## src/rtl/conv_window_scheduler.sv

```systemverilog
// Convolution layer scheduler: walks the output map in raster order and
// arbitrates window reads and result writes over the single RAM port.
module conv_window_scheduler #(
    parameter int ADDR_W = 16,
    parameter int DATA_W = 16,
    parameter int DIM_W  = 8
) (
    input  logic              clk,
    input  logic              rst_n,
    input  logic              start,
    input  logic [ADDR_W-1:0] in_base,
    input  logic [ADDR_W-1:0] in_width,
    input  logic [ADDR_W-1:0] out_base,
    input  logic [DIM_W-1:0]  out_rows,
    input  logic [DIM_W-1:0]  out_cols,
    input  logic [1:0]        stride,
    output logic              ram_enable,
    output logic              ram_write,
    output logic [ADDR_W-1:0] ram_address,
    output logic [ADDR_W-1:0] ram_offset,
    output logic [DATA_W-1:0] ram_wdata,
    input  logic              ram_finish,
    output logic              win_valid,
    input  logic              conv_done,
    input  logic [DATA_W-1:0] conv_result,
    output logic              busy,
    output logic              done
);

    typedef enum logic [2:0] {
        IDLE, RD_REQ, RD_GAP, COMPUTE, WR_REQ, WR_GAP, DONE
    } state_t;

    localparam logic [DIM_W-1:0]  ONE_D = DIM_W'(1);
    localparam logic [ADDR_W-1:0] ONE_A = ADDR_W'(1);
    localparam logic [ADDR_W-1:0] TWO_A = ADDR_W'(2);

    state_t state, state_nxt;

    logic [ADDR_W-1:0] width_q;
    logic [ADDR_W-1:0] row_addr;
    logic [ADDR_W-1:0] rd_addr;
    logic [ADDR_W-1:0] wr_addr;
    logic [DIM_W-1:0]  rows_q;
    logic [DIM_W-1:0]  cols_q;
    logic [DIM_W-1:0]  row;
    logic [DIM_W-1:0]  col;
    logic              step2;
    logic [DATA_W-1:0] wdata_q;
    logic              res_ok;

    logic              last_col;
    logic              last_pix;
    logic [ADDR_W-1:0] col_step;
    logic [ADDR_W-1:0] row_step;
    logic [ADDR_W-1:0] row_next;
    logic              empty_cfg;

    assign last_col  = (col == cols_q - ONE_D);
    assign last_pix  = last_col && (row == rows_q - ONE_D);
    assign col_step  = step2 ? TWO_A : ONE_A;
    assign row_step  = step2 ? {width_q[ADDR_W-2:0], 1'b0} : width_q;
    assign row_next  = row_addr + row_step;
    assign empty_cfg = (out_rows == '0) || (out_cols == '0);
    assign ram_wdata = wdata_q;

    // State register
    always_ff @(posedge clk) begin
        if (!rst_n) state <= IDLE;
        else        state <= state_nxt;
    end

    // Next-state logic
    always_comb begin
        state_nxt = state;
        unique case (state)
            IDLE: begin
                if (start) state_nxt = empty_cfg ? DONE : RD_REQ;
            end
            RD_REQ:  if (ram_finish) state_nxt = RD_GAP;
            RD_GAP:  state_nxt = COMPUTE;
            COMPUTE: if (conv_done || res_ok) state_nxt = WR_REQ;
            WR_REQ:  if (ram_finish) state_nxt = WR_GAP;
            WR_GAP:  state_nxt = last_pix ? DONE : RD_REQ;
            DONE:    state_nxt = IDLE;
            default: state_nxt = IDLE;
        endcase
    end

    // Outputs decoded from the current state
    always_comb begin
        ram_enable  = 1'b0;
        ram_write   = 1'b0;
        ram_address = '0;
        ram_offset  = '0;
        win_valid   = 1'b0;
        done        = 1'b0;
        busy        = 1'b0;
        unique case (state)
            IDLE: ;
            RD_REQ: begin
                ram_enable  = 1'b1;
                ram_address = rd_addr;
                ram_offset  = width_q;
                busy        = 1'b1;
            end
            RD_GAP: begin
                win_valid = 1'b1;
                busy      = 1'b1;
            end
            COMPUTE: busy = 1'b1;
            WR_REQ: begin
                ram_enable  = 1'b1;
                ram_write   = 1'b1;
                ram_address = wr_addr;
                busy        = 1'b1;
            end
            WR_GAP: busy = 1'b1;
            DONE:   done = 1'b1;
            default: ;
        endcase
    end

    // Config latch, raster counters, address walk and result capture
    always_ff @(posedge clk) begin
        if (!rst_n) begin
            width_q  <= '0;
            row_addr <= '0;
            rd_addr  <= '0;
            wr_addr  <= '0;
            rows_q   <= '0;
            cols_q   <= '0;
            row      <= '0;
            col      <= '0;
            step2    <= 1'b0;
            wdata_q  <= '0;
            res_ok   <= 1'b0;
        end else begin
            unique case (state)
                IDLE: begin
                    if (start) begin
                        width_q  <= in_width;
                        row_addr <= in_base;
                        rd_addr  <= in_base;
                        wr_addr  <= out_base;
                        rows_q   <= out_rows;
                        cols_q   <= out_cols;
                        row      <= '0;
                        col      <= '0;
                        step2    <= (stride == 2'd2);
                        res_ok   <= 1'b0;
                    end
                end
                RD_GAP, COMPUTE: begin
                    if (conv_done) begin
                        wdata_q <= conv_result;
                        res_ok  <= 1'b1;
                    end
                end
                WR_REQ: res_ok <= 1'b0;
                WR_GAP: begin
                    if (!last_pix) begin
                        wr_addr <= wr_addr + ONE_A;
                        if (last_col) begin
                            col      <= '0;
                            row      <= row + ONE_D;
                            row_addr <= row_next;
                            rd_addr  <= row_next;
                        end else begin
                            col     <= col + ONE_D;
                            rd_addr <= rd_addr + col_step;
                        end
                    end
                end
                default: ;
            endcase
        end
    end

endmodule

```

## config.mk

```make
export PLATFORM = asap7
export DESIGN_NAME = conv_window_scheduler
export DESIGN_NICKNAME = d
export VERILOG_FILES = /design/src/rtl/conv_window_scheduler.sv
export SDC_FILE = /design/constraint.sdc
export NUM_CORES = 1
export LEC_CHECK = 0
export BUFFER_PORTS_ARGS = -buffer_cell BUFx2_ASAP7_75t_R
export CAP_MARGIN = 10
export CORE_MARGIN = 1.5
export CORE_UTILIZATION = 45
export CORNER = TC
export DETAILED_ROUTE_END_ITERATION = 6
export PLACE_DENSITY = 0.67
export SLEW_MARGIN = 20
export SYNTH_ARGS = -nofsm -noshare
export SYNTH_HDL_FRONTEND = slang
export SYNTH_SLANG_ARGS = --single-unit
```

## constraint.sdc

```tcl
# times in ps, capacitances in fF
create_clock -name clk -period 638 [get_ports clk]
set_clock_uncertainty 15 [all_clocks]
set_input_delay 127.6 -clock clk [delete_from_list [all_inputs] [get_ports clk]]
set_output_delay 127.6 -clock clk [all_outputs]
set_load 0.5 [all_outputs]
```

* After elaboration in Yosys (flattened, before gate mapping)
Index checks and enable logic that the tools add are counted.
** Storage, ports and cells
- Register bits :: 117
- Input port bits :: 87
- Output and inout port bits :: 53
** Cells by class
- Add/subtract/negate cells :: 7
- Equal/unequal tests :: 16
- Multiplexer cells :: 36
- Reductions and logical operators :: 17
** Operator list (number)
- 16-bit 2-to-1 mux :: 9
- 16-bit case mux with 2 select lines :: 4
- 8-bit 2-to-1 mux :: 5
- 8-bit case mux with 2 select lines :: 2
- 3-bit 2-to-1 mux :: 6
- 3-bit case mux with 6 select lines :: 1
- 16-bit by 1-bit adder with 16-bit output (second input constant) :: 1
- 16-bit adder :: 1
- 16-bit by 2-bit adder with 16-bit output :: 1
- 8-bit by 1-bit adder with 8-bit output (second input constant) :: 2
- 8-bit equality test :: 2
- 8-bit logical NOT :: 2
- 8-bit by 1-bit subtractor with 8-bit output (second input constant) :: 2
- 2-bit inequality test (second input constant) :: 7
- 3-bit equality test (second input constant) :: 3
- 4-bit AND reduction :: 2
- 1-bit 2-to-1 mux :: 7
- 3-bit by 2-bit equality test with 1-bit output (second input constant) :: 2
- 3-bit AND reduction :: 2
- 5-bit OR reduction :: 1
- 2-bit AND reduction :: 2
- 2-bit OR reduction :: 2
- 3-bit by 1-bit equality test with 1-bit output (second input constant) :: 1
- 3-bit logical NOT :: 1
- other kinds (7) :: 8

* Logic depth before layout (Yosys ltp)
Gate-level depths: netlist (run 1).
- Depth in word-level cells :: 5
- Depth in mapped cells :: 12

* Worst setup path before layout (run 1)
No wires, ideal clock.
- Path kind :: flip-flop to flip-flop
- Start :: reg step2
- End :: reg row_addr[12]
- Arrival time :: 430.3 ps
- Data required time :: 602.7 ps
- Slack :: 172.4 ps
- Cell stages (with the launch flop) :: 13
- Buffers on the path :: 3
- Clock period less this slack :: 465.6 ps
- Cell sequence :: DFFHQNx1 BUFx2 BUFx2 BUFx2 NAND2x1 OA21x2 FAx1 OA21x2 OA221x2 OR5x1 AND2x2 XNOR2x2 AO22x1
** On the way
- Word-level cells in the longest chain between the ends :: 5
** RTL lines
- start, declared :: RTL line 48 : logic step2;
- start signal, assigned :: RTL line 150 : step2 <= (stride == 2'd2);
- 16-bit 2-to-1 mux :: RTL line 62 : assign row_step = step2 ? {width_q[ADDR_W-2:0], 1'b0} : width_q;
- 16-bit adder :: RTL line 63 : assign row_next = row_addr + row_step;
- 16-bit 2-to-1 mux :: RTL line 164 : if (last_col) begin
- 16-bit 2-to-1 mux :: RTL line 162 : if (!last_pix) begin
- 16-bit case mux with 2 select lines :: RTL line 139 : unique case (state)
- end signal, assigned :: RTL line 143 : row_addr <= in_base;
- end signal, assigned :: RTL line 167 : row_addr <= row_next;
- end, declared :: RTL line 41 : logic [ADDR_W-1:0] row_addr;
No other way between the ends. The select of a mux whose other input is x is not followed.
A chain may end at the register's enable or synchronous reset.

* Worst setup path in the final report (run 1)
- Start :: reg state[2]
- End :: out ram_offset[10]
** On the way
- Word-level cells in the longest chain between the ends :: 2
** RTL lines
- start, declared :: RTL line 38 : state_t state, state_nxt;
- start signal, assigned :: RTL line 70 : else state <= state_nxt;
- 3-bit by 1-bit equality test with 1-bit output :: RTL line 99 : unique case (state)
- 16-bit 2-to-1 mux :: RTL line 99
- end, declared :: RTL line 20 : output logic [ADDR_W-1:0] ram_offset,
No other way between the ends.

==> flow_summary.html, run 1 <==
<table>
<tr><th>Metric</th><th>Value</th></tr>
<tr><th colspan="2">Run status</th></tr>
<tr><td>Run status</td><td>finished, final reports clean</td></tr>
<tr><th colspan="2">Route</th></tr>
<tr><td>Number of DRC violations after detailed routing</td><td>0</td></tr>
<tr><td>M2 Routed Length</td><td>1.19 mm</td></tr>
<tr><td>Vias/cell</td><td>roughly 7.7</td></tr>
<tr><td>Count of vias placed by the detailed router</td><td>slightly above 9k</td></tr>
<tr><td>DRC violation total after the first TritonRoute iteration</td><td>about 310</td></tr>
<tr><td>Routed wl M3</td><td>around 1.2 mm</td></tr>
<tr><td>Wire length on M4</td><td>238 um</td></tr>
<tr><td>Count of antenna-violating nets left after detailed routing</td><td>0</td></tr>
<tr><td>Average wire per cell in the routed design</td><td>around 2.3 um</td></tr>
<tr><td>Total iterations of the first detailed-routing run</td><td>4</td></tr>
<tr><td>Wire length reported by the detailed router</td><td>about 2.7 mm</td></tr>
<tr><th colspan="2">STA</th></tr>
<tr><td>RSZ-0062 raised after global routing</td><td>no</td></tr>
<tr><td>Final count of pins violating max slew</td><td>0</td></tr>
<tr><td>Final critical-path required period</td><td>around 550 ps</td></tr>
<tr><td>Number of endpoints with negative hold slack in the final report</td><td>0</td></tr>
<tr><td>Fraction of the cycle the final worst path needs</td><td>between 80 and 90%</td></tr>
<tr><td>Setup total negative slack</td><td>0 ps</td></tr>
<tr><td>Slew at the pin closest to its max-slew limit</td><td>237 ps</td></tr>
<tr><td>Fmax</td><td>1830 MHz</td></tr>
<tr><td>Slew headroom</td><td>26.0%</td></tr>
<tr><td>Minimum setup slack in the final design</td><td>just over 90 ps</td></tr>
<tr><td>Final setup violation count</td><td>0</td></tr>
<tr><th colspan="2">Die</th></tr>
<tr><td>Total core area</td><td>around 260 um2</td></tr>
<tr><td>I/O pin cnt</td><td>140</td></tr>
<tr><td>Placement Rows</td><td>roughly 60</td></tr>
<tr><td>Width of the die</td><td>19.3 um</td></tr>
<tr><td>Die Span Y</td><td>approximately 19 um</td></tr>
<tr><td>Area enclosed by the die boundary</td><td>between 300 and 400 um2</td></tr>
<tr><td>Initial Util</td><td>46.2%</td></tr>
<tr><th colspan="2">Synth</th></tr>
<tr><td>Netlist area before placement</td><td>about 120 um2</td></tr>
<tr><td>Main combinational cell family by area after synthesis</td><td>compound AO/OA/AOI/OAI gates</td></tr>
<tr><td>Gate count of the mapped netlist</td><td>slightly below 1k</td></tr>
<tr><td>Flip-flop and latch count after synthesis</td><td>around 120</td></tr>
<tr><td>Distinct cell type count after synthesis</td><td>41</td></tr>
<tr><td>Yosys synthesis warning count</td><td>1</td></tr>
<tr><td>Share of Yosys cell area claimed by the top area cell type</td><td>28.5%</td></tr>
<tr><td>Top post-synthesis cells by area</td><td>DFFHQNx1 29%, OA211x2 7.5%, NAND2x1 5.0%</td></tr>
<tr><td>Adder and majority gate portion of the synthesized area</td><td>under 10%</td></tr>
<tr><td>Seq/Total Area, Yosys</td><td>roughly 29%</td></tr>
<tr><td>Fraction of synthesis flops using an asynchronous set or reset pin</td><td>0%</td></tr>
<tr><td>Cell accounting for the most synthesized area</td><td>DFFHQNx1</td></tr>
<tr><td>Commonest register cell after synthesis</td><td>DFFHQNx1</td></tr>
<tr><td>Xor-xnor portion of the synthesized cell area</td><td>between 7 and 8%</td></tr>
<tr><td>Synthesized-area fraction occupied by and/or/nand/nor cells</td><td>24.3%</td></tr>
<tr><td>Net count of the mapped netlist</td><td>~1.1k</td></tr>
<tr><td>Complex-gate fraction of the synthesized area</td><td>a little under a third</td></tr>
<tr><td>Average footprint of a synthesized cell</td><td>approximately 0.12 um2</td></tr>
<tr><th colspan="2">Placement</th></tr>
<tr><td>Routability-driven placement congestion ratio</td><td>roughly 0.56</td></tr>
<tr><td>Placed wire-length estimate after detailed placement</td><td>~2.0 mm</td></tr>
<tr><td>Worst slack, placed</td><td>~120 ps</td></tr>
<tr><td>Port Buffer Count</td><td>139</td></tr>
<tr><th colspan="2">Worst setup path</th></tr>
<tr><td>Master of the slowest instance on the critical path</td><td>OR3x1</td></tr>
<tr><td>Arrival time at the worst endpoint</td><td>404 ps</td></tr>
<tr><td>Setup Crit Path Kind</td><td>flip-flop to primary output</td></tr>
<tr><td>Delay of the slowest critical-path stage</td><td>89 ps</td></tr>
<tr><td>Critical path cell sequence</td><td>INVx1 &gt; OR3x1 &gt; BUFx6f &gt; NOR2x1 &gt; BUFx2</td></tr>
<tr><td>Type of element launching the critical path</td><td>flip-flop</td></tr>
<tr><td>Largest driver fanout on the critical path</td><td>23</td></tr>
<tr><td>Worst Reg-to-Reg Cells</td><td>10</td></tr>
<tr><td>Element type at the critical path end</td><td>primary output</td></tr>
<tr><td>Required @ worst endpoint</td><td>between 400 and 500 ps</td></tr>
<tr><th colspan="2">GRT</th></tr>
<tr><td>Number of global-route vias before repair</td><td>~8.2k</td></tr>
<tr><td>Wire length of the first global-routing pass</td><td>between 4 and 5 mm</td></tr>
<tr><td>Maximum number of pins on one net before global-route repair</td><td>68</td></tr>
<tr><td>Global route total overflow</td><td>0</td></tr>
<tr><td>Total GRT Usage</td><td>8.79%</td></tr>
<tr><th colspan="2">Final layout</th></tr>
<tr><td>Most used cells in the layout excluding fill and tap cells</td><td>139 x BUFx2, 117 x DFFHQNx1, 77 x OA211x2</td></tr>
<tr><td>Filler cells</td><td>roughly 1.4k</td></tr>
<tr><td>Area Growth Syn to Fin</td><td>13.2%</td></tr>
<tr><td>Number of nets in the final layout</td><td>approximately 1.2k</td></tr>
<tr><td>Most frequent standard cell in the layout excluding fill and tap cells</td><td>BUFx2</td></tr>
<tr><td>Antenna diode count</td><td>0</td></tr>
<tr><td>Fraction of final layout cells sized beyond drive strength 1</td><td>between 40% and 50%</td></tr>
<tr><th colspan="2">Hold path</th></tr>
<tr><td>Worst hold stages</td><td>2</td></tr>
<tr><td>Path class of the lowest-slack min-delay path</td><td>flip-flop to flip-flop</td></tr>
<tr><th colspan="2">Clock network</th></tr>
<tr><td>Number of buffers added for setup after CTS</td><td>0</td></tr>
<tr><td>CTS tree</td><td>done</td></tr>
<tr><td>Clock transition at the registers of the reported paths</td><td>roughly 15 ps</td></tr>
<tr><td>Number of buffers created by CTS</td><td>17</td></tr>
<tr><td>Clock insertion delay at the later pin of the skew report</td><td>approximately 84 ps</td></tr>
<tr><td>Count of cells resized by post-cts repair</td><td>0</td></tr>
<tr><td>Number of sinks handled by clock tree synthesis</td><td>between 100 and 150</td></tr>
<tr><td>H-tree levels</td><td>4</td></tr>
<tr><td>Clock Tree Buf Depth</td><td>2</td></tr>
<tr><td>Clock root cell</td><td>BUFx4</td></tr>
<tr><td>Count of hold-fix buffers inserted at cts</td><td>0</td></tr>
<tr><th colspan="2">Power and ir drop</th></tr>
<tr><td>Cell Pwr Density</td><td>between 9000 and 10000 nW/um2</td></tr>
<tr><td>Worst IR drop on VDD</td><td>3.84 mV</td></tr>
<tr><td>Leakage</td><td>roughly 120 nW</td></tr>
<tr><th colspan="2">Run</th></tr>
<tr><td>Max-Cap Viols</td><td>0</td></tr>
</table>
-- report_power, final --
part / switching, W / internal (W) / total [W]
Sequential: 0.0000772 / 0.000308 / 0.000386
Clock: 0.000102 / 0.000191 / 0.000293
Combinational: 0.000266 / 0.000286 / 0.000552
Total: 0.000444 / 0.000786 / 0.00123
-- sequential cells by signal (all words and copies together) (netlist names), 3 cells and up --
signal,cells
col,8
cols_q,8
row,8
row_addr,16
rows_q,8
wr_addr,16
state,3
ram_wdata,16
rd_addr,16
width_q,16
-- path summary, 6_finish.rpt --
path	from	end	slack, ps
worst max-delay path	state[2]	ram_offset[10]	91
worst min-delay path	res_ok	res_ok	56
worst max register to register	cols_q[1]	rd_addr[10]	114
worst min register to register	res_ok	res_ok	56
-- cells in the mapped netlist, drive strengths merged (2+ instances only) --
| master | n |
|---|---|
| AND2 | 63 |
| AND3 | 34 |
| AND4 | 13 |
| AND5 | 5 |
| AO21 | 65 |
| AO22 | 11 |
| AO221 | 7 |
| AO222 | 2 |
| AO31 | 2 |
| AO32 | 20 |
| AOI21 | 25 |
| AOI211 | 5 |
| AOI22 | 3 |
| BUF | 72 |
| DFFHQN | 117 |
| INV | 76 |
| MAJ | 8 |
| NAND2 | 69 |
| NAND3 | 3 |
| NOR2 | 39 |
| NOR3 | 3 |
| OA21 | 45 |
| OA211 | 77 |
| OA22 | 3 |
| OA31 | 2 |
| OAI21 | 20 |
| OAI22 | 26 |
| OR2 | 31 |
| OR3 | 38 |
| OR4 | 13 |
| OR5 | 8 |
| XNOR2 | 37 |
| XOR2 | 22 |
-- critical path: cells and delay by family, from the launching register on --
family / cells / cell delay (ps)
buf+inv: 3 / 115
simple gates: 2 / 108
flops: 1 / 75
-- metal layers --
layer / vias up / part of all wire (%) / GRT usage [%]
M1: 3660 / - / -
M2: 4953 / 43 / 22.1
M3: 460 / 44 / 15.9
M4: 98 / 8.7 / 2.69
M5: 0 / 3.8 / 2.43
M6: 0 / 0 / 0
M7: - / 0 / 0
-- cell families (layout without fill, tap and decap cells) --
group                    after synthesis  in the layout
AO/OA/AOI/OAI                        318            318
XOR/XNOR                              59             59
adder cells (fa/ha/maj)                9              9
AND/OR/NAND/NOR                      319            319
buffers and inverters                148            258
flip-flops                           117            117
-- stage by stage --
stage / utilization (%) / area [um2] / instances / hold slack, ps / total power (W)
5_1_grt: 52.3 / 135 / 1198 / 53.6 / 0.00127
4_1_cts: 52.3 / 135 / 1198 / 56.3 / 0.00123
2_1_floorplan: - / 120 / 970 / 51.9 / 0.000870
3_5_place_dp: 49.9 / 129 / 1166 / 55.1 / 0.000942
6_report: 52.3 / 135 / 1198 / 55.8 / 0.00123
3_3_place_gp: 49.9 / 129 / 1166 / 54.7 / 0.000939
-- final cells by class --
cell class                 instances  area, um2  area share, %
sequential                       117       34.1           25.2
inverter                          76       3.32           2.46
multi-input combinational        705       76.9           56.8
clock buffer                      27       5.76           4.25
clock inverter                     5      0.467          0.345
timing repair buffer             150       11.4           8.41
tap                              118       3.44           2.54
No activity file was read; power rests on OpenSTA's default activity.
==> run 2, diff against run 1 <==
==> constraint.sdc (replaced) <==
# times in ps, capacitances in fF
create_clock -name clk -period 638 [get_ports clk]
set_clock_uncertainty 15 [all_clocks]
set_input_delay 63.8 -clock clk [delete_from_list [all_inputs] [get_ports clk]]
set_output_delay 63.8 -clock clk [all_outputs]
set_load 0.5 [all_outputs]
==> run 2 against run 1 <==
Worst hold slack worse by 51 ps. Final area is 2.2% higher. Register-to-register slack better by 4 ps. Largest power group unchanged. Power is 0.55% lower. Critical path type is now flip-flop to flip-flop.
==> flow_summary.html, run 2 (synthesis gave the netlist of run 1 again) <==
<table>
<tr><th>Metric</th><th>Value</th></tr>
<tr><th colspan="2">Run status</th></tr>
<tr><td>Run status</td><td>finished, final reports clean</td></tr>
<tr><th colspan="2">GRT</th></tr>
<tr><td>Wire length of the first global-routing pass</td><td>4.32 mm (+1.6%)</td></tr>
<tr><td>Total GRT Usage</td><td>8.92% (+0.13 points)</td></tr>
<tr><td>GR Layer Usage M2</td><td>22.0% (-0.025 points)</td></tr>
<tr><td>Maximum number of pins on one net before global-route repair</td><td>65 (-4.4%)</td></tr>
<tr><td>Global-route track usage on M4</td><td>2.35% (-0.34 points)</td></tr>
<tr><td>Number of global-route vias before repair</td><td>8529 (+4.0%)</td></tr>
<tr><td>Layer with the highest usage</td><td>M2</td></tr>
<tr><td>Global route total overflow</td><td>0 (unchanged)</td></tr>
<tr><td>Global-route track usage on M3</td><td>16.4% (+0.50 points)</td></tr>
<tr><th colspan="2">Worst setup path</th></tr>
<tr><td>Combined buffer and inverter count along the critical path</td><td>1 (-2)</td></tr>
<tr><td>Delay of the slowest critical-path stage</td><td>73 ps (-17 ps)</td></tr>
<tr><td>Largest driver fanout on the critical path</td><td>20 (-13%)</td></tr>
<tr><td>Worst Reg-to-Reg Cells</td><td>10 (unchanged)</td></tr>
<tr><td>Critical path endpoint</td><td>row[2]</td></tr>
<tr><td>Worst R2R Start</td><td>cols_q[1]</td></tr>
<tr><td>Reg2reg setup slack</td><td>117 ps (+4 ps)</td></tr>
<tr><td>Element type at the critical path end</td><td>flip-flop</td></tr>
<tr><td>Setup crit start</td><td>cols_q[1]</td></tr>
<tr><td>Family with the most delay on the worst path</td><td>simple AND/OR/NAND/NOR gates</td></tr>
<tr><td>Setup Crit Path Kind</td><td>flip-flop to flip-flop</td></tr>
<tr><td>Critical path cell sequence</td><td>AND5x1 &gt; AND5x1 &gt; OR3x1 &gt; AND3x1 &gt; NOR2x1 &gt; AO21x1 &gt; BUFx3 &gt; OR3x1 &gt; NAND2x1 &gt; AND4x1</td></tr>
<tr><td>Arrival time at the worst endpoint</td><td>575 ps (+171 ps)</td></tr>
<tr><td>Number of stages on the worst setup path</td><td>10 (+5)</td></tr>
<tr><td>Required @ worst endpoint</td><td>693 ps (+197 ps)</td></tr>
<tr><td>Type of element launching the critical path</td><td>flip-flop</td></tr>
<tr><td>Master of the slowest instance on the critical path</td><td>DFFHQNx1</td></tr>
<tr><td>Endpoint of the worst register-to-register path</td><td>row[2]</td></tr>
<tr><th colspan="2">Placement</th></tr>
<tr><td>Port Buffer Count</td><td>139 (unchanged)</td></tr>
<tr><td>Dpl cell area</td><td>129 um2 (about the same)</td></tr>
<tr><td>Routability-driven placement congestion ratio</td><td>0.557 (-0.46%)</td></tr>
<tr><td>Placed wire-length estimate after detailed placement</td><td>2.02 mm (about the same)</td></tr>
<tr><th colspan="2">Route</th></tr>
<tr><td>Wire length reported by the detailed router</td><td>2.78 mm (+1.2%)</td></tr>
<tr><td>Count of antenna-violating nets left after detailed routing</td><td>0 (unchanged)</td></tr>
<tr><td>Count of vias placed by the detailed router</td><td>9526 (+3.9%)</td></tr>
<tr><td>Average wire per cell in the routed design</td><td>2.24 um (-2.5%)</td></tr>
<tr><td>Vias/cell</td><td>7.66 (+0.11%)</td></tr>
<tr><td>Number of DRC violations after detailed routing</td><td>0 (unchanged)</td></tr>
<tr><td>DRC violation total after the first TritonRoute iteration</td><td>332 (+6.4%)</td></tr>
<tr><td>Total iterations of the first detailed-routing run</td><td>4 (unchanged)</td></tr>
<tr><th colspan="2">Clock network</th></tr>
<tr><td>Number of buffers created by CTS</td><td>17 (unchanged)</td></tr>
<tr><td>CTS tree</td><td>done</td></tr>
<tr><td>H-tree levels</td><td>4 (unchanged)</td></tr>
<tr><td>Clock Tree Buf Depth</td><td>2 (unchanged)</td></tr>
<tr><td>Number of buffers added for setup after CTS</td><td>0 (unchanged)</td></tr>
<tr><td>Number of sinks handled by clock tree synthesis</td><td>117 (unchanged)</td></tr>
<tr><td>Clock insertion delay at the later pin of the skew report</td><td>86 ps (about the same)</td></tr>
<tr><td>Clock root cell</td><td>BUFx4</td></tr>
<tr><td>Clock transition at the registers of the reported paths</td><td>15 ps (about the same)</td></tr>
<tr><th colspan="2">STA</th></tr>
<tr><td>Slew headroom</td><td>24.0% (-2.0 points)</td></tr>
<tr><td>Fraction of the cycle the final worst path needs</td><td>81.6% (-4.2 points)</td></tr>
<tr><td>RSZ-0062 raised after global routing</td><td>no</td></tr>
<tr><td>Setup total negative slack</td><td>0 ps (unchanged)</td></tr>
<tr><td>Final critical-path required period</td><td>521 ps (-26.5 ps)</td></tr>
<tr><td>Final setup violation count</td><td>0 (unchanged)</td></tr>
<tr><td>Final count of pins violating max slew</td><td>0 (unchanged)</td></tr>
<tr><td>Fmax</td><td>1920 MHz (+5.1%)</td></tr>
<tr><td>Slew at the pin closest to its max-slew limit</td><td>243 ps (+6.30 ps)</td></tr>
<tr><td>Number of endpoints with negative hold slack in the final report</td><td>0 (unchanged)</td></tr>
<tr><th colspan="2">Final layout</th></tr>
<tr><td>Antenna diode count</td><td>0 (unchanged)</td></tr>
<tr><td>Number of nets in the final layout</td><td>1200 (+3.9%)</td></tr>
<tr><td>Area Growth Syn to Fin</td><td>15.6%</td></tr>
<tr><td>Fraction of final layout cells sized beyond drive strength 1</td><td>46.5% (+2.2 points)</td></tr>
<tr><td>Most frequent standard cell in the layout excluding fill and tap cells</td><td>BUFx2</td></tr>
<tr><td>Most used cells in the layout excluding fill and tap cells</td><td>185 x BUFx2, 117 x DFFHQNx1, 77 x OA211x2</td></tr>
<tr><td>Fin area</td><td>138 um2 (+2.2%)</td></tr>
<tr><th colspan="2">Die</th></tr>
<tr><td>Area enclosed by the die boundary</td><td>373 um2 (unchanged)</td></tr>
<tr><td>Placement Rows</td><td>59 (unchanged)</td></tr>
<tr><td>Initial Util</td><td>46.2% (unchanged)</td></tr>
<tr><td>I/O pin cnt</td><td>140 (unchanged)</td></tr>
<tr><td>Die Span Y</td><td>19.3 um (unchanged)</td></tr>
<tr><td>Width of the die</td><td>19.3 um (unchanged)</td></tr>
<tr><td>Total core area</td><td>259 um2 (unchanged)</td></tr>
<tr><th colspan="2">Power and ir drop</th></tr>
<tr><td>Worst IR drop on VDD</td><td>3.54 mV (-7.7%)</td></tr>
<tr><td>Leakage</td><td>126 nW (+1.9%)</td></tr>
<tr><td>Cell Pwr Density</td><td>8840 nW/um2 (-2.7%)</td></tr>
<tr><th colspan="2">Hold path</th></tr>
<tr><td>Path class of the lowest-slack min-delay path</td><td>primary input to flip-flop</td></tr>
<tr><th colspan="2">Run</th></tr>
<tr><td>Max-Cap Viols</td><td>0 (unchanged)</td></tr>
</table>
[run 2: changes by cell type in the layout (fill, tap and decap cells not counted)]
cell and change:
BUFx10 +1, BUFx2 +46, BUFx24 -1, BUFx3 +1, BUFx4f -3, INVx3 +1
[run 2: repair_timing]
item | 4_1_cts | 5_1_grt
gates resized for setup | 0 | 0
hold buffers | 41 | 4
hold endpoints to repair | 41 | 4
[run 2: metrics by stage]
stage,power (W),setup WS [ps],hold slack (ps),std cells,utilization (%)
finish,0.00122,117,4.68,1243,53.4
global route,0.00127,101,0.0806,1243,53.4
CTS,0.00123,121,0.904,1239,53.3
detailed placement,0.000941,120,54.4,1166,49.8
global placement,0.000938,127,55.0,1166,49.8
floorplan,0.000870,172,51.9,970,-
[run 2: report_power, final]
| part | switching (W) | leakage [nW] | internal (W) |
|---|---|---|---|
| Clock | 0.0000998 | 8.84 | 0.000182 |
| Combinational | 0.000268 | 90.7 | 0.000288 |
| Sequential | 0.0000777 | 26.2 | 0.000308 |
| Total | 0.000445 | 126 | 0.000778 |
[run 2: layout make-up]
| class | count | area (um2) |
|---|---|---|
| inverter | 76 | 3.32 |
| tap | 118 | 3.44 |
| multi-input combinational | 705 | 76.9 |
| sequential | 117 | 34.1 |
| fill | 1391 | 121 |
| clock buffer | 26 | 5.45 |
| timing repair buffer | 195 | 14.6 |
| clock inverter | 6 | 0.539 |
[run 2: per-layer routing]
layer  wire (um)  up-vias
M1             -     3750
M2          1190     5173
M3          1260      501
M4           221      102
M5           118        0
M6             0        0
M7             0        -
[run 2: how the worst min path moves through the flow]
| stage | start | to | slack (ps) | depth (start not counted) |
|---|---|---|---|---|
| final | out_base[12] | wr_addr[12] | 5 | 4 |
| after global routing | out_base[3] | wr_addr[3] | 0.08 | 4 |
| after CTS | out_base[1] | wr_addr[1] | 0.9 | 4 |
| after detailed placement | res_ok | res_ok | 54 | 2 |
| after global placement | res_ok | res_ok | 55 | 2 |
| after floorplan | res_ok | res_ok | 52 | 2 |
[run 2: worst reg2reg max path, stage delays in order (launching register included)]
cell	delay [ps]
DFFHQNx1	73
AND5x1	58
AND5x1	45
OR3x1	21
AND3x1	54
NOR2x1	69
AO21x1	48
BUFx3	38
OR3x1	40
NAND2x1	13
AND4x1	32
==> run 3, diff against run 2 <==
--- a/config.mk
+++ b/config.mk
@@ -11,7 +11,7 @@
 export CORE_UTILIZATION = 45
 export CORNER = TC
 export DETAILED_ROUTE_END_ITERATION = 6
-export PLACE_DENSITY = 0.67
+export PLACE_DENSITY = 0.69
 export SLEW_MARGIN = 20
 export SYNTH_ARGS = -nofsm -noshare
 export SYNTH_HDL_FRONTEND = slang
==> constraint.sdc (replaced) <==
# times in ps, capacitances in fF
create_clock -name clk -period 460 [get_ports clk]
set_clock_uncertainty 15 [all_clocks]
set_input_delay 46 -clock clk [delete_from_list [all_inputs] [get_ports clk]]
set_output_delay 46 -clock clk [all_outputs]
set_load 0.5 [all_outputs]
==> run 3 against run 2 <==
Clock-buffer cell count rose by 1. Final area rose by 6.3%. Critical endpoint is now col[5]. Final cell count rose by 8.2%. Power rose by 45%. Sequential cell count did not move. Clock power rose by 50%. Routed wire length rose by 5.0%. Sequential power rose by 34%. Largest power group unchanged. Critical path depth did not move. First-iteration DRC count fell by 21%.
==> flow_summary.html, run 3 (synthesis gave the netlist of run 1 again) <==
<table>
<tr><th>Metric</th><th>Value</th></tr>
<tr><th colspan="2">Clock network</th></tr>
<tr><td>CTS tree</td><td>done</td></tr>
<tr><td>Clock insertion delay at the later pin of the skew report</td><td>84 ps (about the same)</td></tr>
<tr><td>Number of buffers added for setup after CTS</td><td>0 (unchanged)</td></tr>
<tr><td>Count of hold-fix buffers inserted at cts</td><td>114 (+180%)</td></tr>
<tr><td>H-tree levels</td><td>4 (unchanged)</td></tr>
<tr><td>Clock transition at the registers of the reported paths</td><td>15 ps (about the same)</td></tr>
<tr><td>Number of sinks handled by clock tree synthesis</td><td>117 (unchanged)</td></tr>
<tr><td>Clock Tree Buf Depth</td><td>2 (unchanged)</td></tr>
<tr><td>Count of cells resized by post-cts repair</td><td>0 (unchanged)</td></tr>
<tr><td>Clock root cell</td><td>BUFx4</td></tr>
<tr><td>Number of buffers created by CTS</td><td>17 (unchanged)</td></tr>
<tr><th colspan="2">Final layout</th></tr>
<tr><td>Storage element area</td><td>34.1 um2 (unchanged)</td></tr>
<tr><td>Filler cells</td><td>1396 (+0.36%)</td></tr>
<tr><td>Area Growth Syn to Fin</td><td>22.9%</td></tr>
<tr><td>Multi-input logic area</td><td>76.9 um2 (unchanged)</td></tr>
<tr><td>Most used cells in the layout excluding fill and tap cells</td><td>257 x BUFx2, 117 x DFFHQNx1, 77 x OA211x2</td></tr>
<tr><td>Fraction of final layout cells sized beyond drive strength 1</td><td>50.9% (+4.4 points)</td></tr>
<tr><td>Non-Filler Instances</td><td>1345 (+8.2%)</td></tr>
<tr><td>Fin area</td><td>147 um2 (+6.3%)</td></tr>
<tr><td>Most frequent standard cell in the layout excluding fill and tap cells</td><td>BUFx2</td></tr>
<tr><td>Number of nets in the final layout</td><td>1303 (+8.6%)</td></tr>
<tr><td>Antenna diode count</td><td>0 (unchanged)</td></tr>
<tr><th colspan="2">GRT</th></tr>
<tr><td>Total GRT Usage</td><td>9.30% (+0.38 points)</td></tr>
<tr><td>Global route total overflow</td><td>0 (unchanged)</td></tr>
<tr><td>Layer with the highest usage</td><td>M2</td></tr>
<tr><td>GR Layer Usage M2</td><td>22.2% (+0.15 points)</td></tr>
<tr><td>Number of global-route vias before repair</td><td>9190 (+7.8%)</td></tr>
<tr><td>Global-route track usage on M4</td><td>2.16% (-0.19 points)</td></tr>
<tr><td>Global-route track usage on M3</td><td>18.2% (+1.8 points)</td></tr>
<tr><td>Wire length of the first global-routing pass</td><td>4.55 mm (+5.3%)</td></tr>
<tr><td>Maximum number of pins on one net before global-route repair</td><td>68 (+4.6%)</td></tr>
<tr><th colspan="2">Die</th></tr>
<tr><td>Area enclosed by the die boundary</td><td>373 um2 (unchanged)</td></tr>
<tr><td>Placement Rows</td><td>59 (unchanged)</td></tr>
<tr><td>Initial Util</td><td>46.2% (unchanged)</td></tr>
<tr><td>Width of the die</td><td>19.3 um (unchanged)</td></tr>
<tr><td>Total core area</td><td>259 um2 (unchanged)</td></tr>
<tr><td>Die Span Y</td><td>19.3 um (unchanged)</td></tr>
<tr><td>I/O pin cnt</td><td>140 (unchanged)</td></tr>
<tr><th colspan="2">Worst setup path</th></tr>
<tr><td>Element type at the critical path end</td><td>flip-flop</td></tr>
<tr><td>Setup Crit Path Kind</td><td>flip-flop to flip-flop</td></tr>
<tr><td>Type of element launching the critical path</td><td>flip-flop</td></tr>
<tr><td>Required @ worst endpoint</td><td>515 ps (-178 ps)</td></tr>
<tr><td>Arrival time at the worst endpoint</td><td>497 ps (-78 ps)</td></tr>
<tr><td>Largest driver fanout on the critical path</td><td>18 (-10%)</td></tr>
<tr><td>Reg2reg setup slack</td><td>18 ps (-100 ps)</td></tr>
<tr><th colspan="2">STA</th></tr>
<tr><td>Fraction of the cycle the final worst path needs</td><td>96.2% (+15 points)</td></tr>
<tr><td>Fmax</td><td>2260 MHz (+18%)</td></tr>
<tr><td>Worst hold margin</td><td>3.26 ps (-1.42 ps)</td></tr>
<tr><td>Final count of pins violating max slew</td><td>0 (unchanged)</td></tr>
<tr><td>Final critical-path required period</td><td>442 ps (-78.1 ps)</td></tr>
<tr><td>Number of endpoints with negative hold slack in the final report</td><td>0 (unchanged)</td></tr>
<tr><td>Slew at the pin closest to its max-slew limit</td><td>157 ps (-86.0 ps)</td></tr>
<tr><td>Final setup violation count</td><td>0 (unchanged)</td></tr>
<tr><td>RSZ-0062 raised after global routing</td><td>no</td></tr>
<tr><td>Slew headroom</td><td>50.9% (+27 points)</td></tr>
<tr><td>Setup total negative slack</td><td>0 ps (unchanged)</td></tr>
<tr><th colspan="2">Power and ir drop</th></tr>
<tr><td>Overall power after layout</td><td>0.00178 W (+45%)</td></tr>
<tr><td>Worst IR drop on VDD</td><td>4.36 mV (+23%)</td></tr>
<tr><td>Leakage</td><td>137 nW (+8.8%)</td></tr>
<tr><td>Cell Pwr Density</td><td>12100 nW/um2 (+37%)</td></tr>
<tr><th colspan="2">Route</th></tr>
<tr><td>DRC violation total after the first TritonRoute iteration</td><td>263 (-21%)</td></tr>
<tr><td>Count of vias placed by the detailed router</td><td>10.0k (+5.2%)</td></tr>
<tr><td>Count of antenna-violating nets left after detailed routing</td><td>0 (unchanged)</td></tr>
<tr><td>Average wire per cell in the routed design</td><td>2.17 um (-2.9%)</td></tr>
<tr><td>Wire length reported by the detailed router</td><td>2.92 mm (+5.0%)</td></tr>
<tr><td>Total iterations of the first detailed-routing run</td><td>4 (unchanged)</td></tr>
<tr><td>Vias/cell</td><td>7.45 (-2.8%)</td></tr>
<tr><td>Number of DRC violations after detailed routing</td><td>0 (unchanged)</td></tr>
<tr><th colspan="2">Placement</th></tr>
<tr><td>Placed cell count</td><td>1196 (+2.6%)</td></tr>
<tr><td>Dpl cell area</td><td>132 um2 (+2.2%)</td></tr>
<tr><td>Routability-driven placement congestion ratio</td><td>0.565 (+1.5%)</td></tr>
<tr><td>Placed wire-length estimate after detailed placement</td><td>2.09 mm (+3.6%)</td></tr>
<tr><td>Port Buffer Count</td><td>139 (unchanged)</td></tr>
<tr><th colspan="2">Run</th></tr>
<tr><td>Max-Cap Viols</td><td>0 (unchanged)</td></tr>
<tr><th colspan="2">Hold path</th></tr>
<tr><td>Path class of the lowest-slack min-delay path</td><td>primary input to flip-flop</td></tr>
<tr><th colspan="2">Run status</th></tr>
<tr><td>Run status</td><td>finished, final reports clean</td></tr>
</table>
run 3: cell count changes in the layout (fill, tap and decap cells not counted), sizes merged:
cell,before,now
BUF,221,325
INV,82,80
run 3: worst max-delay path, cell delays in order (launching register included):
cell and delay, ps:
DFFHQNx1 66, AND5x1 56, AND3x1 31, XNOR2x2 24
AND4x1 45, AO21x1 25, AO21x1 35, BUFx3 42
AND2x2 39, OA21x2 26, OA21x2 21
run 3: per-stage QoR:
stage                     setup slack (ps)  utilization [%]
final                                 17.6             56.8
after global routing                  3.52             56.8
after CTS                             18.2             56.7
after detailed placement              22.2             50.9
after global placement                25.5             50.9
after floorplan                       1.23                -
run 3: area by class of cell:
| cell class | instances | area share (%) |
|---|---|---|
| clock buffer | 27 | 4.14 |
| inverter | 76 | 2.26 |
| multi-input combinational | 705 | 52.3 |
| sequential | 117 | 23.2 |
| timing repair buffer | 298 | 15.5 |
| clock inverter | 4 | 0.278 |
| tap | 118 | 2.34 |
run 3: layer usage:
metal | routed length (um) | up-vias
M4 | 239 | 105
M2 | 1190 | 5402
M3 | 1360 | 555
M6 | 3 | 0
M1 | - | 3955
M5 | 131 | 2
M7 | 0 | -
run 3: final timing paths:
| check | end | cells after the start | from |
|---|---|---|---|
| max | col[5] | 10 | rows_q[2] |
| min | row_addr[4] | 4 | in_base[4] |
| max reg2reg | col[5] | 10 | rows_q[2] |
| min reg2reg | res_ok | 2 | res_ok |
run 3: power by group:
group	total (W)	internal (W)	leakage [nW]	switching, W
clock	0.000423	0.000283	9.74	0.000140
combinational	0.000833	0.000432	101	0.000401
sequential	0.000519	0.000428	26.2	0.0000918
